Note: the PDK is modified. The flow below ran on ASAP7 with modified .lib files, in which the cells' delays, pin capacitances and power were randomly rescaled. The results are therefore not those of the original ASAP7. The other PDK files (.lef, .gds, wire RC) are unchanged.

### src/rtl/lsu_bus_adapter_if.sv
// rtl/lsu_bus_adapter_if.sv - word bus bundle between the load/store adapter and memory
//
// Signals:
//   bus_req    request, held until bus_gnt
//   bus_we     1 = write
//   bus_addr   word-aligned byte address
//   bus_be     byte enables
//   bus_wdata  lane-replicated store data
//   bus_gnt    request accepted
//   bus_rvalid read data / write ack valid
//   bus_rdata  read word
// Modports: master (adapter side), slave (memory side).

interface lsu_bus_adapter_if;
  logic        bus_req;
  logic        bus_we;
  logic [31:0] bus_addr;
  logic [3:0]  bus_be;
  logic [31:0] bus_wdata;
  logic        bus_gnt;
  logic        bus_rvalid;
  logic [31:0] bus_rdata;

  modport master (
    output bus_req, bus_we, bus_addr, bus_be, bus_wdata,
    input  bus_gnt, bus_rvalid, bus_rdata
  );

  modport slave (
    input  bus_req, bus_we, bus_addr, bus_be, bus_wdata,
    output bus_gnt, bus_rvalid, bus_rdata
  );
endinterface

### src/rtl/lsu_bus_adapter.sv
// rtl/lsu_bus_adapter.sv - load/store unit bridging core memory ops to a req/gnt/rvalid word bus
//
// Ports:
//   clk, reset            clock, asynchronous active-high reset
//   mem_read, mem_write   core access request (level, held while stall=1)
//   addr, writeData       byte address and store data
//   s_sel, ld_sel         store size / load type
//   rd_data               formatted load result, valid in the DONE cycle
//   stall                 freeze PC and register writeback
//   misaligned            one-cycle pulse, access rejected
//   bus_err               one-cycle pulse, access aborted by timeout
//   bus                   word bus (master modport)

module lsu_bus_adapter #(
  parameter int unsigned TIMEOUT_CYCLES = 255
) (
  input  logic                     clk,
  input  logic                     reset,
  input  logic                     mem_read,
  input  logic                     mem_write,
  input  logic [31:0]              addr,
  input  logic [31:0]              writeData,
  input  logic [1:0]               s_sel,
  input  logic [2:0]               ld_sel,
  output logic [31:0]              rd_data,
  output logic                     stall,
  output logic                     misaligned,
  output logic                     bus_err,
  lsu_bus_adapter_if.master        bus
);

  typedef enum logic [1:0] {IDLE, REQ, WAIT, DONE} state_t;

  localparam logic [7:0] TMO_LAST = 8'(TIMEOUT_CYCLES - 1);

  state_t      state;
  logic [7:0]  tmo_cnt;
  logic [2:0]  ld_sel_q;
  logic [1:0]  lo_q;

  logic        req_any;
  logic        is_half;
  logic        is_word;
  logic        aligned;
  logic        launch;
  logic [3:0]  be_c;
  logic [31:0] wdata_c;

  // Request decode; stores take priority when both strobes are high.
  always_comb begin
    is_half = 1'b0;
    is_word = 1'b0;
    if (mem_write) begin
      is_half = (s_sel == 2'b01);
      is_word = s_sel[1];
    end else begin
      case (ld_sel)
        3'b000, 3'b100: is_word = 1'b0;
        3'b001, 3'b101: is_half = 1'b1;
        default:        is_word = 1'b1;
      endcase
    end
  end

  always_comb begin
    be_c    = 4'b0001 << addr[1:0];
    wdata_c = {4{writeData[7:0]}};
    if (is_word) begin
      be_c    = 4'b1111;
      wdata_c = writeData;
    end else if (is_half) begin
      be_c    = addr[1] ? 4'b1100 : 4'b0011;
      wdata_c = {2{writeData[15:0]}};
    end
  end

  assign aligned = is_word ? (addr[1:0] == 2'b00) : (is_half ? ~addr[0] : 1'b1);

  // Reset masks the combinational paths so stall/misaligned read 0 while reset is held.
  assign req_any    = (mem_read | mem_write) & ~reset;
  assign launch     = (state == IDLE) & req_any & aligned;
  assign misaligned = (state == IDLE) & req_any & ~aligned;
  assign stall      = launch | (state == REQ) | (state == WAIT);

  function automatic logic [31:0] format_load(input logic [2:0]  sel,
                                              input logic [1:0]  lo,
                                              input logic [31:0] word);
    logic [7:0]  b;
    logic [15:0] h;
    case (lo)
      2'd0:    b = word[7:0];
      2'd1:    b = word[15:8];
      2'd2:    b = word[23:16];
      default: b = word[31:24];
    endcase
    h = lo[1] ? word[31:16] : word[15:0];
    case (sel)
      3'b000:  return {{24{b[7]}}, b};
      3'b001:  return {{16{h[15]}}, h};
      3'b100:  return {24'h0, b};
      3'b101:  return {16'h0, h};
      default: return word;
    endcase
  endfunction

  always_ff @(posedge clk or posedge reset) begin
    if (reset) begin
      state         <= IDLE;
      tmo_cnt       <= 8'd0;
      ld_sel_q      <= 3'd0;
      lo_q          <= 2'd0;
      rd_data       <= 32'd0;
      bus_err       <= 1'b0;
      bus.bus_req   <= 1'b0;
      bus.bus_we    <= 1'b0;
      bus.bus_addr  <= 32'd0;
      bus.bus_be    <= 4'd0;
      bus.bus_wdata <= 32'd0;
    end else begin
      bus_err <= 1'b0;
      case (state)
        IDLE: begin
          if (launch) begin
            state         <= REQ;
            tmo_cnt       <= 8'd0;
            rd_data       <= 32'd0;
            ld_sel_q      <= ld_sel;
            lo_q          <= addr[1:0];
            bus.bus_req   <= 1'b1;
            bus.bus_we    <= mem_write;
            bus.bus_addr  <= {addr[31:2], 2'b00};
            bus.bus_be    <= be_c;
            bus.bus_wdata <= wdata_c;
          end
        end
        REQ: begin
          tmo_cnt <= tmo_cnt + 8'd1;
          // An exhausted budget wins over a grant arriving in the same cycle.
          if (tmo_cnt == TMO_LAST) begin
            state       <= DONE;
            bus.bus_req <= 1'b0;
            bus_err     <= 1'b1;
            rd_data     <= 32'd0;
          end else if (bus.bus_gnt) begin
            state       <= WAIT;
            bus.bus_req <= 1'b0;
          end
        end
        WAIT: begin
          tmo_cnt <= tmo_cnt + 8'd1;
          if (bus.bus_rvalid) begin
            state <= DONE;
            if (!bus.bus_we) rd_data <= format_load(ld_sel_q, lo_q, bus.bus_rdata);
          end else if (tmo_cnt == TMO_LAST) begin
            state   <= DONE;
            bus_err <= 1'b1;
            rd_data <= 32'd0;
          end
        end
        DONE: begin
          // Request is deliberately not sampled here so the completed access is not relaunched.
          state   <= IDLE;
          rd_data <= 32'd0;
        end
        default: state <= IDLE;
      endcase
    end
  end

endmodule

### src/flat_wrapper.sv
// flat-port wrapper written by rule: the top's interface ports become plain ports
module lsu_bus_adapter_flat 
#(
  parameter int unsigned TIMEOUT_CYCLES = 255
)
  (clk, reset, mem_read, mem_write, addr, writeData, s_sel, ld_sel, rd_data, stall, misaligned, bus_err, bus_bus_req, bus_bus_we, bus_bus_addr, bus_bus_be, bus_bus_wdata, bus_bus_gnt, bus_bus_rvalid, bus_bus_rdata);
  lsu_bus_adapter_if bus_i ();
  input  logic clk;
  input  logic reset;
  input  logic mem_read;
  input  logic mem_write;
  input  logic [31:0] addr;
  input  logic [31:0] writeData;
  input  logic [1:0] s_sel;
  input  logic [2:0] ld_sel;
  output logic [31:0] rd_data;
  output logic stall;
  output logic misaligned;
  output logic bus_err;
  output wire logic [$bits(bus_i.bus_req)-1:0] bus_bus_req;
  output wire logic [$bits(bus_i.bus_we)-1:0] bus_bus_we;
  output wire logic [$bits(bus_i.bus_addr)-1:0] bus_bus_addr;
  output wire logic [$bits(bus_i.bus_be)-1:0] bus_bus_be;
  output wire logic [$bits(bus_i.bus_wdata)-1:0] bus_bus_wdata;
  input wire logic [$bits(bus_i.bus_gnt)-1:0] bus_bus_gnt;
  input wire logic [$bits(bus_i.bus_rvalid)-1:0] bus_bus_rvalid;
  input wire logic [$bits(bus_i.bus_rdata)-1:0] bus_bus_rdata;
  assign bus_bus_req = bus_i.bus_req;
  assign bus_bus_we = bus_i.bus_we;
  assign bus_bus_addr = bus_i.bus_addr;
  assign bus_bus_be = bus_i.bus_be;
  assign bus_bus_wdata = bus_i.bus_wdata;
  assign bus_i.bus_gnt = bus_bus_gnt;
  assign bus_i.bus_rvalid = bus_bus_rvalid;
  assign bus_i.bus_rdata = bus_bus_rdata;
  lsu_bus_adapter #(.TIMEOUT_CYCLES(TIMEOUT_CYCLES)) u_core (.clk(clk), .reset(reset), .mem_read(mem_read), .mem_write(mem_write), .addr(addr), .writeData(writeData), .s_sel(s_sel), .ld_sel(ld_sel), .rd_data(rd_data), .stall(stall), .misaligned(misaligned), .bus_err(bus_err), .bus(bus_i));
endmodule
### config.mk
export PLATFORM = asap7
export DESIGN_NAME = lsu_bus_adapter_flat
export DESIGN_NICKNAME = d
export VERILOG_FILES = /design/src/rtl/lsu_bus_adapter_if.sv /design/src/rtl/lsu_bus_adapter.sv /design/src/flat_wrapper.sv
export SDC_FILE = /design/constraint.sdc
export NUM_CORES = 1
export LEC_CHECK = 0
export ABC_CLOCK_PERIOD_IN_PS = 400
export BUFFER_PORTS_ARGS = -buffer_cell BUFx3_ASAP7_75t_R
export CORE_MARGIN = 2.5
export CORE_UTILIZATION = 42
export CORNER = TC
export DETAILED_ROUTE_END_ITERATION = 6
export PLACE_DENSITY = 0.68
export RECOVER_POWER = 50
export SLEW_MARGIN = 5
export SYNTH_ARGS = -nofsm -noshare
export SYNTH_HDL_FRONTEND = slang
export SYNTH_SLANG_ARGS = --single-unit
export TC_NLDM_LIB_FILES = /design/modified/asap7sc7p5t_AO_RVT_TT_nldm_211120.lib /design/modified/asap7sc7p5t_INVBUF_RVT_TT_nldm_220122.lib /design/modified/asap7sc7p5t_OA_RVT_TT_nldm_211120.lib /design/modified/asap7sc7p5t_SIMPLE_RVT_TT_nldm_211120.lib /design/modified/asap7sc7p5t_SEQ_RVT_TT_nldm_220123.lib
### constraint.sdc
# times in ps, capacitances in fF
create_clock -name clk -period 400 [get_ports clk]
set_clock_uncertainty 20 [all_clocks]
set_input_delay 120 -clock clk [delete_from_list [all_inputs] [get_ports clk]]
set_output_delay 120 -clock clk [all_outputs]
set_load 0.5 [all_outputs]
### asap7_excerpts/config.mk
# Some lines of asap7/config.mk
# A value set with ?= is a default, which the design's own settings replace.
export DONT_USE_CELLS          = *x1p*_ASAP7* *xp*_ASAP7*
export DONT_USE_CELLS          += SDF* ICG*
export IO_PLACER_H             ?= M4
export IO_PLACER_V             ?= M5
export MIN_ROUTING_LAYER       ?= M2
export MIN_CLK_ROUTING_LAYER   ?= M4
export MAX_ROUTING_LAYER       ?= M7
### asap7_excerpts/tech.lef
# Some lines of asap7/lef/asap7_tech_1x_201209.lef
LAYER M1
  TYPE ROUTING ;
  DIRECTION VERTICAL ;
  PITCH 0.036 ;
  WIDTH 0.018 ;
END M1
LAYER M2
  TYPE ROUTING ;
  DIRECTION HORIZONTAL ;
  WIDTH 0.018 ;
  PITCH 0.045 0.036 ;
END M2
LAYER M3
  TYPE ROUTING ;
  DIRECTION VERTICAL ;
  PITCH 0.036 ;
  WIDTH 0.018 ;
END M3
LAYER M4
  TYPE ROUTING ;
  DIRECTION HORIZONTAL ;
  PITCH 0.048 ;
  WIDTH 0.024 ;
END M4
LAYER M5
  TYPE ROUTING ;
  DIRECTION VERTICAL ;
  PITCH 0.048 ;
  WIDTH 0.024 ;
END M5
LAYER M6
  TYPE ROUTING ;
  DIRECTION HORIZONTAL ;
  PITCH 0.064 ;
  WIDTH 0.032 ;
END M6
LAYER M7
  TYPE ROUTING ;
  DIRECTION VERTICAL ;
  PITCH 0.064 ;
  WIDTH 0.032 ;
  TYPE ROUTING ;
  DIRECTION VERTICAL ;
END M7
# Some lines of asap7/lef/asap7sc7p5t_28_R_1x_220121a.lef
SITE asap7sc7p5t
  CLASS CORE ;
  SIZE 0.054 BY 0.270 ;
END asap7sc7p5t
### asap7_excerpts/setRC.tcl
# Some lines of asap7/setRC.tcl
# Resistance in kohm and capacitance in fF, per um of wire. Final timing uses extracted values instead.
set_layer_rc -layer M2 -resistance 4.62311E-02 -capacitance 1.84542E-01
set_layer_rc -layer M3 -resistance 3.63251E-02 -capacitance 1.53955E-01
set_layer_rc -layer M4 -resistance 2.03083E-02 -capacitance 1.89434E-01
set_layer_rc -layer M5 -resistance 1.93005E-02 -capacitance 1.71593E-01
set_layer_rc -layer M6 -resistance 1.18619E-02 -capacitance 1.76146E-01
set_layer_rc -layer M7 -resistance 1.25311E-02 -capacitance 1.47030E-01
set_wire_rc -signal -resistance 3.23151E-02 -capacitance 1.73323E-01
set_wire_rc -clock -resistance 5.13971E-02 -capacitance 1.44549E-01
### asap7_excerpts/modified/cells.lib
/* modified .lib: these are not the original PDK's values */
/* Excerpt of the modified library that the flow read. It holds, for a selection of cell families,
   the type with the most total area after synthesis of the first run. Some cells of the worst setup
   path after layout of the first run are included. Some of that path's arcs have their delay table,
   with only the index points near the path's slews and loads. Where several tables fit an arc's
   edges, the slowest sets its delay; tables that set no delay on this path are left out. Further
   tables are examples, with their first few index points only. Units and nominal conditions, the
   same in each file, are given once. Other cells, attributes and tables are omitted. */
/* /design/modified/asap7sc7p5t_AO_RVT_TT_nldm_211120.lib (modified) */
library (asap7sc7p5t_AO_RVT_TT_nldm_211120) {
  delay_model : table_lookup;
  capacitive_load_unit (1,ff);
  leakage_power_unit : "1pW";
  time_unit : "1ps";
  voltage_unit : "1V";
  input_threshold_pct_fall : 50;
  input_threshold_pct_rise : 50;
  nom_voltage : 0.7;
  output_threshold_pct_fall : 50;
  output_threshold_pct_rise : 50;
  slew_lower_threshold_pct_fall : 10;
  slew_lower_threshold_pct_rise : 10;
  slew_upper_threshold_pct_fall : 90;
  slew_upper_threshold_pct_rise : 90;
  lu_table_template (delay_template_7x7_x1) {
    variable_1 : input_net_transition;
    variable_2 : total_output_net_capacitance;
  }
  cell (AO21x1_ASAP7_75t_R) {
    area : 0.08748;
    leakage_power () {
      value : 231.746;
    }
    pin (Y) {
      direction : output;
      function : "(A1 * A2) + (B)";
    }
    pin (A1) {
      direction : input;
      capacitance : 0.567145;
    }
    pin (A2) {
      direction : input;
      capacitance : 0.58142;
    }
    pin (B) {
      direction : input;
      capacitance : 0.582152;
    }
  }
  cell (AO21x2_ASAP7_75t_R) {
    area : 0.10206;
    pin (Y) {
      direction : output;
      function : "(A1 * A2) + (B)";
      timing () {
        related_pin : "B";
        timing_sense : positive_unate;
        timing_type : combinational;
        when : "(!A1 * A2)";
        cell_fall (delay_template_7x7_x1) {
          index_1 ("20, 40");
          index_2 ("1.44, 2.88, 5.76, 11.52");
          values ( \
            "30.9408, 34.6581, 40.7583, 51.4476", \
            "36.1697, 39.8416, 45.8979, 56.6197" \
          );
        }
      }
    }
    pin (A1) {
      direction : input;
      capacitance : 0.567466;
    }
    pin (A2) {
      direction : input;
      capacitance : 0.583236;
    }
    pin (B) {
      direction : input;
      capacitance : 0.583895;
    }
  }
}
/* /design/modified/asap7sc7p5t_INVBUF_RVT_TT_nldm_220122.lib (modified) */
library (asap7sc7p5t_INVBUF_RVT_TT_nldm_211120) {
  lu_table_template (delay_template_7x7_x1) {
    variable_1 : input_net_transition;
    variable_2 : total_output_net_capacitance;
  }
  power_lut_template (power_template_7x7_x1) {
    variable_1 : input_transition_time;
    variable_2 : total_output_net_capacitance;
  }
  cell (BUFx2_ASAP7_75t_R) {
    area : 0.0729;
    leakage_power () {
      value : 190.996;
    }
    pin (Y) {
      direction : output;
      function : "A";
    }
    pin (A) {
      direction : input;
      capacitance : 0.379338;
    }
  }
  cell (BUFx3_ASAP7_75t_R) {
    area : 0.08748;
    pin (Y) {
      direction : output;
      function : "A";
      timing () {
        related_pin : "A";
        timing_sense : positive_unate;
        timing_type : combinational;
        cell_rise (delay_template_7x7_x1) {
          index_1 ("20, 40");
          index_2 ("1.44, 2.88, 5.76");
          values ( \
            "19.5833, 21.8598, 25.8826", \
            "24.602, 26.9462, 31.0363" \
          );
        }
      }
    }
    pin (A) {
      direction : input;
      capacitance : 0.447009;
    }
  }
  cell (INVx1_ASAP7_75t_R) {
    area : 0.04374;
    leakage_power () {
      value : 54.7399;
    }
    pin (Y) {
      direction : output;
      function : "!A";
      timing () {
        related_pin : "A";
        timing_sense : negative_unate;
        timing_type : combinational;
        cell_rise (delay_template_7x7_x1) {
          index_1 ("5, 10, 20");
          index_2 ("0.72, 1.44, 2.88");
          values ( \
            "6.69994, 9.54601, 15.1082", \
            "8.43838, 11.2674, 16.7935", \
            "11.2454, 14.8105, 20.5297" \
          );
        }
      }
      internal_power () {
        related_pin : "A";
        rise_power (power_template_7x7_x1) {
          index_1 ("5, 10");
          index_2 ("0.72, 1.44");
          values ( \
            "0.154402, 0.158441", \
            "0.147621, 0.151432" \
          );
        }
      }
    }
    pin (A) {
      direction : input;
      capacitance : 0.551736;
    }
  }
}
/* /design/modified/asap7sc7p5t_OA_RVT_TT_nldm_211120.lib (modified) */
library (asap7sc7p5t_OA_RVT_TT_nldm_211120) {
  lu_table_template (delay_template_7x7_x1) {
    variable_1 : input_net_transition;
    variable_2 : total_output_net_capacitance;
  }
  power_lut_template (power_template_7x7_x1) {
    variable_1 : input_transition_time;
    variable_2 : total_output_net_capacitance;
  }
  cell (OA21x2_ASAP7_75t_R) {
    area : 0.10206;
    leakage_power () {
      value : 206.274;
    }
    pin (Y) {
      direction : output;
      function : "(A1 * B) + (A2 * B)";
      timing () {
        related_pin : "A1";
        timing_sense : positive_unate;
        timing_type : combinational;
        cell_rise (delay_template_7x7_x1) {
          index_1 ("5, 10, 20");
          index_2 ("1.44, 2.88");
          values ( \
            "23.9798, 28.1725", \
            "25.7088, 29.8987", \
            "29.4722, 33.5984" \
          );
        }
      }
      internal_power () {
        related_pin : "B";
        when : "(!A1 * A2)";
        rise_power (power_template_7x7_x1) {
          index_1 ("5, 10, 20");
          index_2 ("1.44, 2.88");
          values ( \
            "0.192228, 0.201517", \
            "0.18813, 0.197139", \
            "0.183499, 0.187669" \
          );
        }
      }
    }
    pin (A1) {
      direction : input;
      capacitance : 0.432654;
    }
    pin (A2) {
      direction : input;
      capacitance : 0.456215;
    }
    pin (B) {
      direction : input;
      capacitance : 0.44667;
    }
  }
}
/* /design/modified/asap7sc7p5t_SIMPLE_RVT_TT_nldm_211120.lib (modified) */
library (asap7sc7p5t_SIMPLE_RVT_TT_nldm_211120) {
  lu_table_template (delay_template_7x7_x1) {
    variable_1 : input_net_transition;
    variable_2 : total_output_net_capacitance;
  }
  cell (AND3x1_ASAP7_75t_R) {
    area : 0.08748;
    leakage_power () {
      value : 129.98;
    }
    pin (Y) {
      direction : output;
      function : "(A * B * C)";
      timing () {
        related_pin : "A";
        timing_sense : positive_unate;
        timing_type : combinational;
        cell_rise (delay_template_7x7_x1) {
          index_1 ("5, 10, 20");
          index_2 ("0.72, 1.44, 2.88");
          values ( \
            "19.9319, 23.3739, 29.2603", \
            "21.1111, 24.5961, 30.4149", \
            "23.7192, 27.1041, 32.9802" \
          );
        }
      }
    }
    pin (A) {
      direction : input;
      capacitance : 0.483599;
    }
    pin (B) {
      direction : input;
      capacitance : 0.453472;
    }
    pin (C) {
      direction : input;
      capacitance : 0.452878;
    }
  }
  cell (NAND2x1_ASAP7_75t_R) {
    area : 0.08748;
    leakage_power () {
      value : 89.4108;
    }
    pin (Y) {
      direction : output;
      function : "(!A) + (!B)";
      timing () {
        related_pin : "B";
        timing_sense : negative_unate;
        timing_type : combinational;
        cell_fall (delay_template_7x7_x1) {
          index_1 ("40, 80");
          index_2 ("1.44, 2.88");
          values ( \
            "21.969, 30.1172", \
            "27.8043, 39.0265" \
          );
        }
      }
    }
    pin (A) {
      direction : input;
      capacitance : 0.722834;
    }
    pin (B) {
      direction : input;
      capacitance : 0.722942;
    }
  }
  cell (NAND2x2_ASAP7_75t_R) {
    area : 0.1458;
    pin (Y) {
      direction : output;
      function : "(!A) + (!B)";
      timing () {
        related_pin : "B";
        timing_sense : negative_unate;
        timing_type : combinational;
        cell_rise (delay_template_7x7_x1) {
          index_1 ("5, 10, 20");
          index_2 ("1.44, 2.88");
          values ( \
            "11.126, 15.1288", \
            "13.3835, 17.3494", \
            "17.486, 21.9951" \
          );
        }
      }
    }
    pin (A) {
      direction : input;
      capacitance : 1.4031;
    }
    pin (B) {
      direction : input;
      capacitance : 1.48885;
    }
  }
  cell (NOR2x1_ASAP7_75t_R) {
    area : 0.08748;
    leakage_power () {
      value : 124.735;
    }
    pin (Y) {
      direction : output;
      function : "(!A * !B)";
      timing () {
        related_pin : "A";
        timing_sense : negative_unate;
        timing_type : combinational;
        cell_rise (delay_template_7x7_x1) {
          index_1 ("5, 10, 20");
          index_2 ("0.72, 1.44, 2.88");
          values ( \
            "11.8701, 15.4584, 22.5274", \
            "13.7931, 17.4097, 24.5155", \
            "16.8464, 20.8708, 28.0146" \
          );
        }
      }
    }
    pin (A) {
      direction : input;
      capacitance : 0.931265;
    }
    pin (B) {
      direction : input;
      capacitance : 0.945977;
    }
  }
  cell (OR2x2_ASAP7_75t_R) {
    area : 0.08748;
    leakage_power () {
      value : 144.179;
    }
    pin (Y) {
      direction : output;
      function : "(A) + (B)";
    }
    pin (A) {
      direction : input;
      capacitance : 0.420575;
    }
    pin (B) {
      direction : input;
      capacitance : 0.432234;
    }
  }
  cell (OR3x1_ASAP7_75t_R) {
    area : 0.08748;
    pin (Y) {
      direction : output;
      function : "(A) + (B) + (C)";
      timing () {
        related_pin : "A";
        timing_sense : positive_unate;
        timing_type : combinational;
        cell_fall (delay_template_7x7_x1) {
          index_1 ("10, 20, 40, 80");
          index_2 ("1.44, 2.88, 5.76");
          values ( \
            "30.6851, 36.6653, 47.07", \
            "33.5753, 39.5483, 49.9605", \
            "39.1842, 45.2216, 55.6058", \
            "47.5221, 53.7303, 64.5025" \
          );
        }
      }
    }
    pin (A) {
      direction : input;
      capacitance : 0.490952;
    }
    pin (B) {
      direction : input;
      capacitance : 0.459041;
    }
    pin (C) {
      direction : input;
      capacitance : 0.459279;
    }
  }
  cell (TIEHIx1_ASAP7_75t_R) {
    area : 0.04374;
    leakage_power () {
      value : 1.35909;
    }
    pin (H) {
      direction : output;
      function : "1";
    }
  }
  cell (XNOR2x2_ASAP7_75t_R) {
    area : 0.16038;
    leakage_power () {
      value : 371.363;
    }
    pin (Y) {
      direction : output;
      function : "(A * B) + (!A * !B)";
      timing () {
        related_pin : "A";
        timing_sense : positive_unate;
        timing_type : combinational;
        when : "B";
        cell_rise (delay_template_7x7_x1) {
          index_1 ("5, 10");
          index_2 ("1.44, 2.88, 5.76");
          values ( \
            "34.1865, 39.956, 49.8639", \
            "35.989, 41.7577, 51.6676" \
          );
        }
      }
    }
    pin (A) {
      direction : input;
      capacitance : 1.02129;
    }
    pin (B) {
      direction : input;
      capacitance : 0.987365;
    }
  }
}
/* /design/modified/asap7sc7p5t_SEQ_RVT_TT_nldm_220123.lib (modified) */
library (asap7sc7p5t_SEQ_RVT_TT_nldm_220123) {
  lu_table_template (delay_template_7x7) {
    variable_1 : input_net_transition;
    variable_2 : total_output_net_capacitance;
  }
  power_lut_template (passive_power_template_7x1) {
    variable_1 : input_transition_time;
  }
  cell (DFFASRHQNx1_ASAP7_75t_R) {
    area : 0.37908;
    leakage_power () {
      value : 605.966;
    }
    pin (QN) {
      direction : output;
      function : "IQN";
      timing () {
        related_pin : "CLK";
        timing_sense : non_unate;
        timing_type : rising_edge;
        cell_rise (delay_template_7x7) {
          index_1 ("5, 10, 20");
          index_2 ("1.44, 2.88");
          values ( \
            "85.2736, 98.1524", \
            "87.8754, 100.763", \
            "92.9681, 105.842" \
          );
        }
      }
    }
    pin (CLK) {
      direction : input;
      capacitance : 0.379577;
      internal_power () {
        when : "(!D * !RESETN * !SETN * !QN)";
        rise_power (passive_power_template_7x1) {
          index_1 ("5, 10, 20");
          values ( \
            "0.232302, 0.229774, 0.225528" \
          );
        }
      }
    }
    pin (D) {
      direction : input;
      capacitance : 0.460577;
    }
    pin (RESETN) {
      direction : input;
      capacitance : 0.606628;
    }
    pin (SETN) {
      direction : input;
      capacitance : 0.885149;
    }
    ff (IQN,IQNN) {
      clear : "!SETN";
      clocked_on : "CLK";
      next_state : "!D";
      preset : "!RESETN";
    }
  }
}
Results with the modified .lib:
**Use of the excerpt's cells after synthesis of the first run**

Cells by type:

| cell type | number | area of all instances (um^2) |
|---|---|---|
| DFFASRHQNx1 | 116 | 43.973 |
| OA21x2 | 57 | 5.817 |
| INVx1 | 131 | 5.730 |
| AO21x1 | 45 | 3.937 |
| NAND2x1 | 44 | 3.849 |
| OR2x2 | 35 | 3.062 |
| BUFx2 | 35 | 2.552 |
| AND3x1 | 20 | 1.750 |
| OR3x1 | 17 | 1.487 |
| NOR2x1 | 12 | 1.050 |
| BUFx3 | 9 | 0.787 |
| XNOR2x2 | 1 | 0.160 |
| NAND2x2 | 1 | 0.146 |
| TIEHIx1 | 1 | 0.044 |
| other types (17) | 150 | 17.919 |
| total | 674 | 92.262 |

**Worst setup path after layout of the first run, arc by arc**

Extracted parasitics: loads include the wires, and delays are computed at the effective capacitance, not at the whole load.

- Path type: flip-flop to output port
- Launch clock arrival: 69.6 ps

Arc by arc:

| cell type | arc | transitions | input wire delay (ps) | input transition (ps) | fanout | load (fF) | arc delay (ps) |
|---|---|---|---|---|---|---|---|
| DFFASRHQNx1 | CLK->QN | rise->rise | 0.0 | 12.8 | 2 | 1.73 | 91.8 |
| NAND2x1 | B->Y | rise->fall | 0.1 | 44.0 | 2 | 2.20 | 26.8 |
| OR3x1 | A->Y | fall->fall | 0.4 | 33.0 | 2 | 1.80 | 38.7 |
| AO21x2 | B->Y | fall->fall | 0.1 | 20.2 | 2 | 3.14 | 35.1 |
| NAND2x2 | B->Y | fall->rise | 0.4 | 18.4 | 2 | 1.40 | 16.7 |
| BUFx3 | A->Y | rise->rise | 0.1 | 21.5 | 1 | 0.71 | 18.8 |

- Arrival: 298.8 ps
- Required time: 260.0 ps
- Path slack: -38.8 ps

Results with the modified .lib:
==> flow_metrics.env, run 1 <==
export IMPL_htree_levels=4
export IMPL_final_seq_area_sq_um=44.0
export IMPL_cts_sinks=116
export IMPL_multi_input_area_sq_um=38.9
export IMPL_wl_um=2580
export IMPL_hpwl_um=2020
export IMPL_postSynthAreaPerCell_sq_um=0.137
export IMPL_pin_count=212
export IMPL_final_cells=1127
export IMPL_drt_first_pass_iters=4
export IMPL_cp_required_ps=260
export IMPL_wl_per_cell_um=2.29
export IMPL_worstSetupEndpointType="output port"
export IMPL_total_power_uw=1800
export IMPL_drv_cap=0
export IMPL_layout_drive_gt1_share_pct=41.1
export IMPL_diodes=0
export IMPL_hold_class="in -> reg"
export IMPL_fin_crit_sh_pct=110
export IMPL_path_max_fanout=2
export IMPL_chipHeight_um=19.8
export IMPL_setup_ws_ps=-38.8
export IMPL_yosysWarnings=1
export IMPL_worstPathArrival_ps=299
export IMPL_r2r_cells=8
export IMPL_finalNetCount=1113
export IMPL_synth_cell_types=31
export IMPL_rsz0062_at_grt="true"
export IMPL_powerDensity_nw_per_um2=14500
export IMPL_overflow=0
export IMPL_hold_viol=0
export IMPL_rows=54
export IMPL_drv_slew=54
export IMPL_grt_pass1_vias=6712
export IMPL_start_util_pct=42.9
export IMPL_synth_seq_cells=116
export IMPL_hold_buffers=0
export IMPL_vias_per_cell=6.63
export IMPL_cp_cell_sequence="NAND2x1 > OR3x1 > AO21x2 > NAND2x2 > BUFx3"
export IMPL_cts_clk_slew_worst_paths_ps=13
export IMPL_grt_max_degree=54
export IMPL_worst_path_stages=5
export IMPL_cts_buffer_depth=2
export IMPL_clk_latency_ps=70
export IMPL_crit_path_start_kind="flip-flop"
export IMPL_gp_congestion=0.557
export IMPL_cpLargestDelayFamily="flip-flops"
export IMPL_core_sq_um=215
export IMPL_grt_util_all_layers_pct=7.78
export IMPL_synth_cells=674
export IMPL_hold_slack_ps=48.3
export IMPL_numCtsBuffers=17
export IMPL_peakVddDrop_mv=4.15
export IMPL_fillers=1201
export IMPL_drtIter0Drc=165
export IMPL_setup_viol=32
export IMPL_power_leakage_uw=0.146
export IMPL_die_x_um=19.8
export IMPL_port_buffers=209
export IMPL_seq_area_frac_synth_pct=47.7
export IMPL_syn_to_final_growth_pct=35.0
export IMPL_violations="slew limit, setup timing"
export IMPL_status="finished, violations left"
export IMPL_via_count=7471
export IMPL_dieArea_sq_um=393
export IMPL_drc=0
export IMPL_cp_num_buf_inv=1
export IMPL_max_slew_margin_rel_pct=-21.3
export IMPL_syn_area_sq_um=92.3
export IMPL_cp_slowest_cell="DFFASRHQNx1"
export IMPL_cpPeakStageDelay_ps=92
export IMPL_drtAntennaViolNets=0
export IMPL_hold_path_depth=2
export IMPL_fmax_mhz=2280
export IMPL_tritoncts="done"
export IMPL_crit_type="reg -> out"
export IMPL_tightest_slew_ps=388
export IMPL_grt_pass1_wl_um=3840
export IMPL_root_buffer="BUFx4"
export IMPL_placedCellCount=1092
export IMPL_finalCriticalPeriod_ps=439
[cell usage in the layout, fill, tap and decap left out, types with 2 or more instances in the layout]
| cell type | count |
|---|---|
| DFFASRHQNx1 | 116 |
| AO21x2 | 2 |
| AOI211x1 | 3 |
| TIELOx1 | 2 |
| NAND2x2 | 2 |
| AOI21x1 | 25 |
| OA21x2 | 57 |
| AND2x2 | 15 |
| BUFx6f | 29 |
| NAND2x1 | 43 |
| AO32x1 | 28 |
| INVx5 | 5 |
| AND3x1 | 20 |
| INVx4 | 6 |
| OR2x2 | 35 |
| INVx2 | 2 |
| NOR2x1 | 11 |
| INVx1 | 131 |
| TIEHIx1 | 116 |
| BUFx2 | 33 |
| BUFx10 | 16 |
| OR3x1 | 17 |
| OA211x2 | 27 |
| OAI22x1 | 3 |
| AO221x1 | 19 |
| AO21x1 | 43 |
| BUFx3 | 182 |
| AO22x1 | 14 |
| OAI21x1 | 4 |
| OR4x1 | 2 |
[worst paths after layout]
kind / startpoint / end / slack (ps)
worst max-delay path: u_core.state[0]$_DFFE_PP0P_ / stall / -39
worst min-delay path: ld_sel[2] / u_core.ld_sel_q[2]$_DFFE_PP0P_ / 48
worst max register to register: u_core.state[1]$_DFFE_PP0P_ / u_core.rd_data[18]$_DFFE_PP0P_ / -15
worst min register to register: u_core.bus.bus_wdata[8]$_DFFE_PP0P_ / u_core.bus.bus_wdata[8]$_DFFE_PP0P_ / 62
max in group asynchronous: reset / u_core.bus.bus_addr[28]$_DFFE_PP0P_ / 57
min in group asynchronous: reset / u_core.bus.bus_wdata[23]$_DFFE_PP0P_ / 107
[routing by layer]
metal | wire, um | vias to the layer above | share of wire (%) | GRT usage (%)
M1 | - | 2813 | - | -
M2 | 901 | 4016 | 35 | 16.0
M3 | 1090 | 514 | 42 | 13.6
M4 | 395 | 120 | 15 | 5.20
M5 | 201 | 4 | 7.8 | 3.88
M6 | 0 | 4 | 0 | 0
M7 | 0 | - | 0 | 0
[repair_timing]
action                     4_1_cts  5_1_grt
pin swaps                        4        1
gates resized for setup          3        0
setup buffers                    4        0
setup endpoints to repair        2        2
[Yosys cell counts (all sizes together)]
cell       count  share of area (%)
OR3           17                1.6
TIELO          1              0.047
OR2           35                3.3
AND4           1               0.11
XNOR2          1               0.17
INV          132                6.3
TIEHI          1              0.047
XOR2           1               0.17
AND3          20                1.9
OAI22          3               0.47
AO22          14                2.0
NOR2          12                1.1
OAI21          4               0.51
OR4            2               0.22
AO32          28                3.5
DFFASRHQN    116                 48
AO21          45                4.3
AO221         19                3.0
AOI211         3               0.57
BUF           47                4.0
AND5           1               0.13
OA21          57                6.3
AND2          16                1.5
OA211         27                3.4
NAND2         45                4.3
AOI21         25                3.2
OR5            1               0.13
[flip-flops by register name, summed over array words and instances (netlist names)]
signal                cells
u_core.rd_data           32
u_core.bus.bus_addr      30
u_core.tmo_cnt            8
u_core.state              2
u_core.bus.bus_we         1
u_core.lo_q               2
u_core.bus.bus_wdata     32
u_core.ld_sel_q           3
u_core.bus.bus_be         4
u_core.bus.bus_req        1
u_core.bus_err            1
[power by group]
group / total (uW) / switching (uW) / internal, uW
logic: 913 / 374 / 538
clock network: 361 / 146 / 215
registers: 526 / 65.6 / 461
total: 1800 / 586 / 1210
[cells by family (layout without fill, tap and decap cells)]
family | after synthesis | count (layout) | synth area share (%)
AO/OA/AOI/OAI | 225 | 225 | 27.2
buffers and inverters | 179 | 408 | 10.3
AND/OR/NAND/NOR | 150 | 150 | 14.4
flip-flops | 116 | 116 | 47.7
other | 2 | 118 | 0.0948
XOR/XNOR | 2 | 2 | 0.348
[metrics by stage]
step / setup slack (ps) / setup TNS (ps) / util [%] / area [sq um]
6_report: -38.8 / -385 / 57.9 / 125
5_1_grt: -52.4 / -729 / 57.9 / 125
4_1_cts: -44.7 / -66.1 / 58.3 / 125
3_5_place_dp: -33.3 / -993 / 55.8 / 120
3_3_place_gp: -31.4 / -787 / 55.8 / 120
2_1_floorplan: -17.1 / -25.2 / - / 97.5
[cell type report]
class,instances,share of cell area (%)
flip-flops and latches,116,35.3
multi-input cells,377,31.3
repair buffers,244,18.1
inverters,132,4.65
tie cells,118,4.14
clock buffers,17,2.70
well taps,108,2.53
clock inverters,15,1.29
(Power assumes the default switching activity.)
==> inputs of run 2 (changes only) <==
- BUFFER_PORTS_ARGS: -buffer_cell BUFx3_ASAP7_75t_R -> -buffer_cell BUFx2_ASAP7_75t_R
Results with the modified .lib:
==> run 2 against run 1 <==
Against the previous run:
- the run still ends with slew limit, setup timing unresolved
- cell count increased by 0.18%
- critical path depth unchanged
- wire length shrank 0.23%
- die area is the same
- final area fell by 2.0%
- fmax barely moved
- core utilization shrank 1.2 points
- via count increased by 0.48%
- sequential power hardly changed
- critical path type unchanged
==> flow_metrics.env, run 2 (synthesis gave the netlist of run 1 again) <==
export IMPL_status="finished, violations left"
export IMPL_violations="slew limit, setup timing"
export IMPL_grt_pass1_wl_um=3820
export IMPL_via_count=7507
export IMPL_grt_util_all_layers_pct=7.74
export IMPL_powerDensity_nw_per_um2=14300
export IMPL_drtAntennaViolNets=0
export IMPL_layout_drive_gt1_share_pct=41.2
export IMPL_crit_type="reg -> out"
export IMPL_rows=54
export IMPL_use_m3_pct=13.4
export IMPL_rsz0062_at_grt="true"
export IMPL_drtIter0Drc=179
export IMPL_crit_path_start_kind="flip-flop"
export IMPL_p_clk_share_pct=20.2
export IMPL_r2r_cells=8
export IMPL_reg2reg_to="u_core.bus.bus_wdata[15]$_DFFE_PP0P_"
export IMPL_port_buffers=209
export IMPL_cp_cell_sequence="NAND2x1 > OR3x1 > AO21x2 > NAND2x2 > BUFx3"
export IMPL_tritoncts="done"
export IMPL_placedCellCount=1096
export IMPL_ff2ff_setup_slack_ps=26
export IMPL_tightest_slew_ps=382
export IMPL_cpPeakStageDelay_ps=93
export IMPL_cts_sinks=116
export IMPL_worstSetupEndpointType="output port"
export IMPL_dp_slack_ps=-33.7
export IMPL_cts_buffer_depth=2
export IMPL_cp_slowest_cell="DFFASRHQNx1"
export IMPL_fillers=1230
export IMPL_clk_latency_ps=71
export IMPL_hpwl_um=2020
export IMPL_drc=0
export IMPL_p_comb_share_pct=49.5
export IMPL_grt_util_m2_pct=16.1
export IMPL_total_power_uw=1740
export IMPL_hold_class="in -> reg"
export IMPL_top_usage_layer="M2"
export IMPL_peakVddDrop_mv=3.91
export IMPL_wl_per_cell_um=2.28
export IMPL_root_buffer="BUFx4"
export IMPL_hold_viol=0
export IMPL_switchingPower_uw=576
export IMPL_setup_ws_ps=-38.9
export IMPL_path_max_fanout=2
export IMPL_dieArea_sq_um=393
export IMPL_grt_use_m4_pct=5.40
export IMPL_gp_congestion=0.566
export IMPL_drv_slew=53
export IMPL_power_leakage_uw=0.138
export IMPL_overflow=0
export IMPL_max_slew_margin_rel_pct=-19.4
export IMPL_final_cells=1129
export IMPL_cp_startpoint="u_core.state[0]$_DFFE_PP0P_"
export IMPL_wl_um=2580
export IMPL_start_util_pct=42.9
export IMPL_cts_clk_slew_worst_paths_ps=13
export IMPL_switching_share_pct=33.0
export IMPL_fmax_mhz=2280
export IMPL_cp_required_ps=260
export IMPL_diodes=0
export IMPL_vias_per_cell=6.65
export IMPL_drv_cap=0
export IMPL_grt_max_degree=56
export IMPL_hold_start="ld_sel[2]"
export IMPL_drt_first_pass_iters=4
export IMPL_seqPwrFrac_pct=30.3
export IMPL_most_common_layout_cells="BUFx2, INVx1, DFFASRHQNx1, TIEHIx1, OA21x2"
export IMPL_reg_top3="u_core.bus.bus_wdata: 32 flops, u_core.rd_data: 32 flops, u_core.bus.bus_addr: 30 flops"
export IMPL_setup_viol=2
export IMPL_p_int_uw=1170
export IMPL_htree_levels=4
export IMPL_syn_to_final_growth_pct=32.3
export IMPL_core_sq_um=215
export IMPL_numCtsBuffers=17
export IMPL_finalNetCount=1115
export IMPL_grt_pass1_vias=6872
export IMPL_r2r_start="u_core.state[0]$_DFFE_PP0P_"
export IMPL_die_x_um=19.8
export IMPL_chipHeight_um=19.8
export IMPL_worstPathArrival_ps=299
export IMPL_endpoint="stall"
export IMPL_fin_crit_sh_pct=110
export IMPL_final_common_cell="BUFx2"
export IMPL_pin_count=212
export IMPL_finalCriticalPeriod_ps=439
==> run 2: metal layers <==
layer / share of wire (%) / vias to the layer above / wire [um]
M2: 35 / 4033 / 905
M5: 7.8 / 6 / 202
M7: 0 / - / 0
M4: 15 / 126 / 397
M6: 0 / 6 / 0
M1: - / 2817 / -
M3: 42 / 519 / 1070
==> run 2: repair_timing <==
| item | CTS | global route |
|---|---|---|
| setup buffers | 1 | 0 |
| hold buffers | 0 | 0 |
| endpoints found under the setup margin | 2 | 2 |
| gates resized for setup | 6 | 0 |
| pin swaps | 9 | 0 |
==> run 2: area by class of cell <==
cell class / count / area (sq um) / share of cell area, %
clock inverter: 14 / 1.20 / 0.980
multi-input combinational: 377 / 38.9 / 31.9
timing repair buffer: 246 / 20.4 / 16.7
tie: 118 / 5.16 / 4.23
clock buffer: 18 / 3.44 / 2.82
inverter: 132 / 5.79 / 4.74
sequential: 116 / 44.0 / 36.0
tap: 108 / 3.15 / 2.58
==> run 2: worst min-delay path by stage <==
stage / end / slack, ps / cells past startpoint
detailed placement: u_core.bus.bus_wdata[16]$_DFFE_PP0P_ / 63 / 1
floorplan: u_core.bus.bus_wdata[10]$_DFFE_PP0P_ / 60 / 1
finish: u_core.ld_sel_q[2]$_DFFE_PP0P_ / 49 / 2
CTS: u_core.bus.bus_be[0]$_DFFE_PP0P_ / 43 / 2
global route: u_core.ld_sel_q[2]$_DFFE_PP0P_ / 43 / 2
global placement: u_core.bus.bus_req$_DFFE_PP0P_ / 63 / 1
==> run 2: stage by stage <==
| step | instance area, sq um | util (%) | setup TNS (ps) | hold WS (ps) |
|---|---|---|---|---|
| after detailed placement | 117 | 54.6 | -1581 | 63.2 |
| after CTS | 122 | 56.9 | -68.1 | 42.5 |
| final | 122 | 56.8 | -62.1 | 48.5 |
| after floorplan | 97.5 | - | -25.2 | 60.5 |
| after global placement | 117 | 54.6 | -1307 | 62.7 |
| after global routing | 122 | 56.8 | -90.4 | 42.5 |
==> run 2: critical path: cells and delay by family, from the launching register on <==
family,cells,cell delay (ps)
simple gates,3,81
buf+inv,1,19
compound gates,1,35
flops,1,93
==> run 2: power groups by stage <==
stage	Combinational (uW)	Clock, uW	Sequential [uW]
2_1_floorplan	592	0	520
3_3_place_gp	866	0	532
3_5_place_dp	871	0	534
4_1_cts	878	356	529
5_1_grt	917	367	537
6_report	864	352	529
==> inputs of run 3 (changes only) <==
- PLACE_DENSITY: 0.68 -> 0.81
Results with the modified .lib:
==> run 3 against run 2 <==
Against the previous run:
- the flow finishes with violations (setup timing)
- non-clock buffer count up 6
- worst setup slack worse by 2.2 ps
- first-iteration DRC count up 6.1%
- worst hold slack better by 0.33 ps
- critical path type unchanged
==> flow_metrics.env, run 3 (synthesis gave the netlist of run 1 again) <==
export IMPL_hold_viol=0
export IMPL_reg_top3="u_core.bus.bus_wdata: 32 flops, u_core.rd_data: 32 flops, u_core.bus.bus_addr: 30 flops"
export IMPL_fmax_mhz=2270
export IMPL_wl_per_cell_um=2.33
export IMPL_dieArea_sq_um=393
export IMPL_start_util_pct=42.9
export IMPL_grt_max_degree=71
export IMPL_finalCriticalPeriod_ps=441
export IMPL_tritoncts="done"
export IMPL_grt_util_all_layers_pct=7.91
export IMPL_final_common_cell="BUFx2"
export IMPL_via_count=7632
export IMPL_rows=54
export IMPL_drtAntennaViolNets=0
export IMPL_status="finished, violations left"
export IMPL_cts_sinks=116
export IMPL_cp_required_ps=260
export IMPL_finalNetCount=1121
export IMPL_crit_type="reg -> out"
export IMPL_crit_path_start_kind="flip-flop"
export IMPL_place_area_sq_um=118
export IMPL_setup_ws_ps=-41.1
export IMPL_worstPathArrival_ps=301
export IMPL_setup_viol=2
export IMPL_cts_buffer_depth=2
export IMPL_hold_buffers=0
export IMPL_gp_congestion=0.572
export IMPL_layout_drive_gt1_share_pct=41.6
export IMPL_m3RoutedLength_um=1110
export IMPL_drv_slew=0
export IMPL_utilization_pct=57.3
export IMPL_grt_pass1_wl_um=3890
export IMPL_syn_to_final_growth_pct=33.4
export IMPL_path_max_fanout=2
export IMPL_wl_um=2640
export IMPL_vias_per_cell=6.72
export IMPL_drtIter0Drc=190
export IMPL_fillers=1138
export IMPL_diodes=0
export IMPL_clk_latency_ps=70
export IMPL_tightest_slew_ps=252
export IMPL_rsz0062_at_grt="true"
export IMPL_most_common_layout_cells="BUFx2, INVx1, DFFASRHQNx1, TIEHIx1, OA21x2"
export IMPL_max_slew_margin_rel_pct=21.1
export IMPL_power_leakage_uw=0.141
export IMPL_fin_crit_sh_pct=110
export IMPL_die_x_um=19.8
export IMPL_root_buffer="BUFx4"
export IMPL_chipHeight_um=19.8
export IMPL_hpwl_um=2080
export IMPL_drc=0
export IMPL_overflow=0
export IMPL_cts_clk_slew_worst_paths_ps=12
export IMPL_violations="setup timing"
export IMPL_hold_class="in -> reg"
export IMPL_grt_pass1_vias=6966
export IMPL_port_buffers=209
export IMPL_powerDensity_nw_per_um2=14300
export IMPL_core_sq_um=215
export IMPL_hold_slack_ps=48.8
export IMPL_numCtsBuffers=17
export IMPL_wl_m4_um=477
export IMPL_drv_cap=0
export IMPL_stdcell_area_sq_um=123
export IMPL_wirelength_m2_um=856
export IMPL_drt_first_pass_iters=4
export IMPL_peakVddDrop_mv=3.86
export IMPL_htree_levels=4
export IMPL_worstSetupEndpointType="output port"
export IMPL_pin_count=212
==> run 3: changes by cell type in the layout (fill, tap and decap cells not counted), sizes merged <==
| cell | delta |
|---|---|
| INV | -2 |
| BUF | +8 |
==> run 3: worst paths after layout <==
path	start	endpoint	slack (ps)	depth (start not counted)
max in group asynchronous	reset	u_core.rd_data[16]$_DFFE_PP0P_	114	3
worst max-delay path	u_core.state[1]$_DFFE_PP0P_	stall	-41	5
worst min-delay path	ld_sel[2]	u_core.ld_sel_q[2]$_DFFE_PP0P_	49	2
worst max register to register	u_core.state[1]$_DFFE_PP0P_	u_core.bus.bus_addr[20]$_DFFE_PP0P_	10	7
worst min register to register	u_core.bus.bus_wdata[9]$_DFFE_PP0P_	u_core.bus.bus_wdata[9]$_DFFE_PP0P_	63	1
min in group asynchronous	reset	u_core.bus.bus_wdata[20]$_DFFE_PP0P_	73	2
==> run 3: cell type report <==
| type | instances | area, sq um | share of cell area, % |
|---|---|---|---|
| well taps | 108 | 3.15 | 2.56 |
| clock inverters | 12 | 0.933 | 0.758 |
| repair buffers | 252 | 21.5 | 17.4 |
| multi-input cells | 377 | 38.9 | 31.6 |
| tie cells | 118 | 5.16 | 4.19 |
| inverters | 132 | 5.79 | 4.70 |
| clock buffers | 20 | 3.67 | 2.99 |
| flip-flops and latches | 116 | 44.0 | 35.7 |
==> run 3: layer usage <==
metal	GRT usage, %	share of wire, %	vias up
M2	15.9	32	4071
M6	0	0	4
M7	0	0.11	-
M5	3.54	7.3	4
M4	6.03	18	128
M1	-	-	2829
M3	13.9	42	596
==> run 3: critical path, stage by stage (launching register included) <==
cell and delay (ps):
DFFASRHQNx1 93, NAND2x1 27, OR3x1 39, AO21x2 35, NAND2x2 17, BUFx3 19
==> run 3: stage by stage <==
stage / TNS [ps] / instances / worst slack (ps) / total power [uW]
after floorplan: -25.2 / 790 / -17.1 / 1110
after global placement: -936 / 1098 / -36.7 / 1400
after detailed placement: -1163 / 1098 / -37.9 / 1410
after CTS: -64.2 / 1134 / -44.3 / 1770
after global routing: -90.8 / 1135 / -54.5 / 1830
final: -63.6 / 1135 / -41.1 / 1760
==> run 3: repair_timing <==
action | 4_1_cts | 5_1_grt
setup endpoints to repair | 2 | 2
pin swaps | 9 | 1
gates resized for setup | 9 | 0
setup buffers | 4 | 1
==> run 3: power breakdown <==
part           switching (uW)  internal (uW)  leakage (uW)
logic                     382            505        0.0904
registers                64.4            461        0.0419
clock network             130            218       0.00862
total                     576           1180         0.141
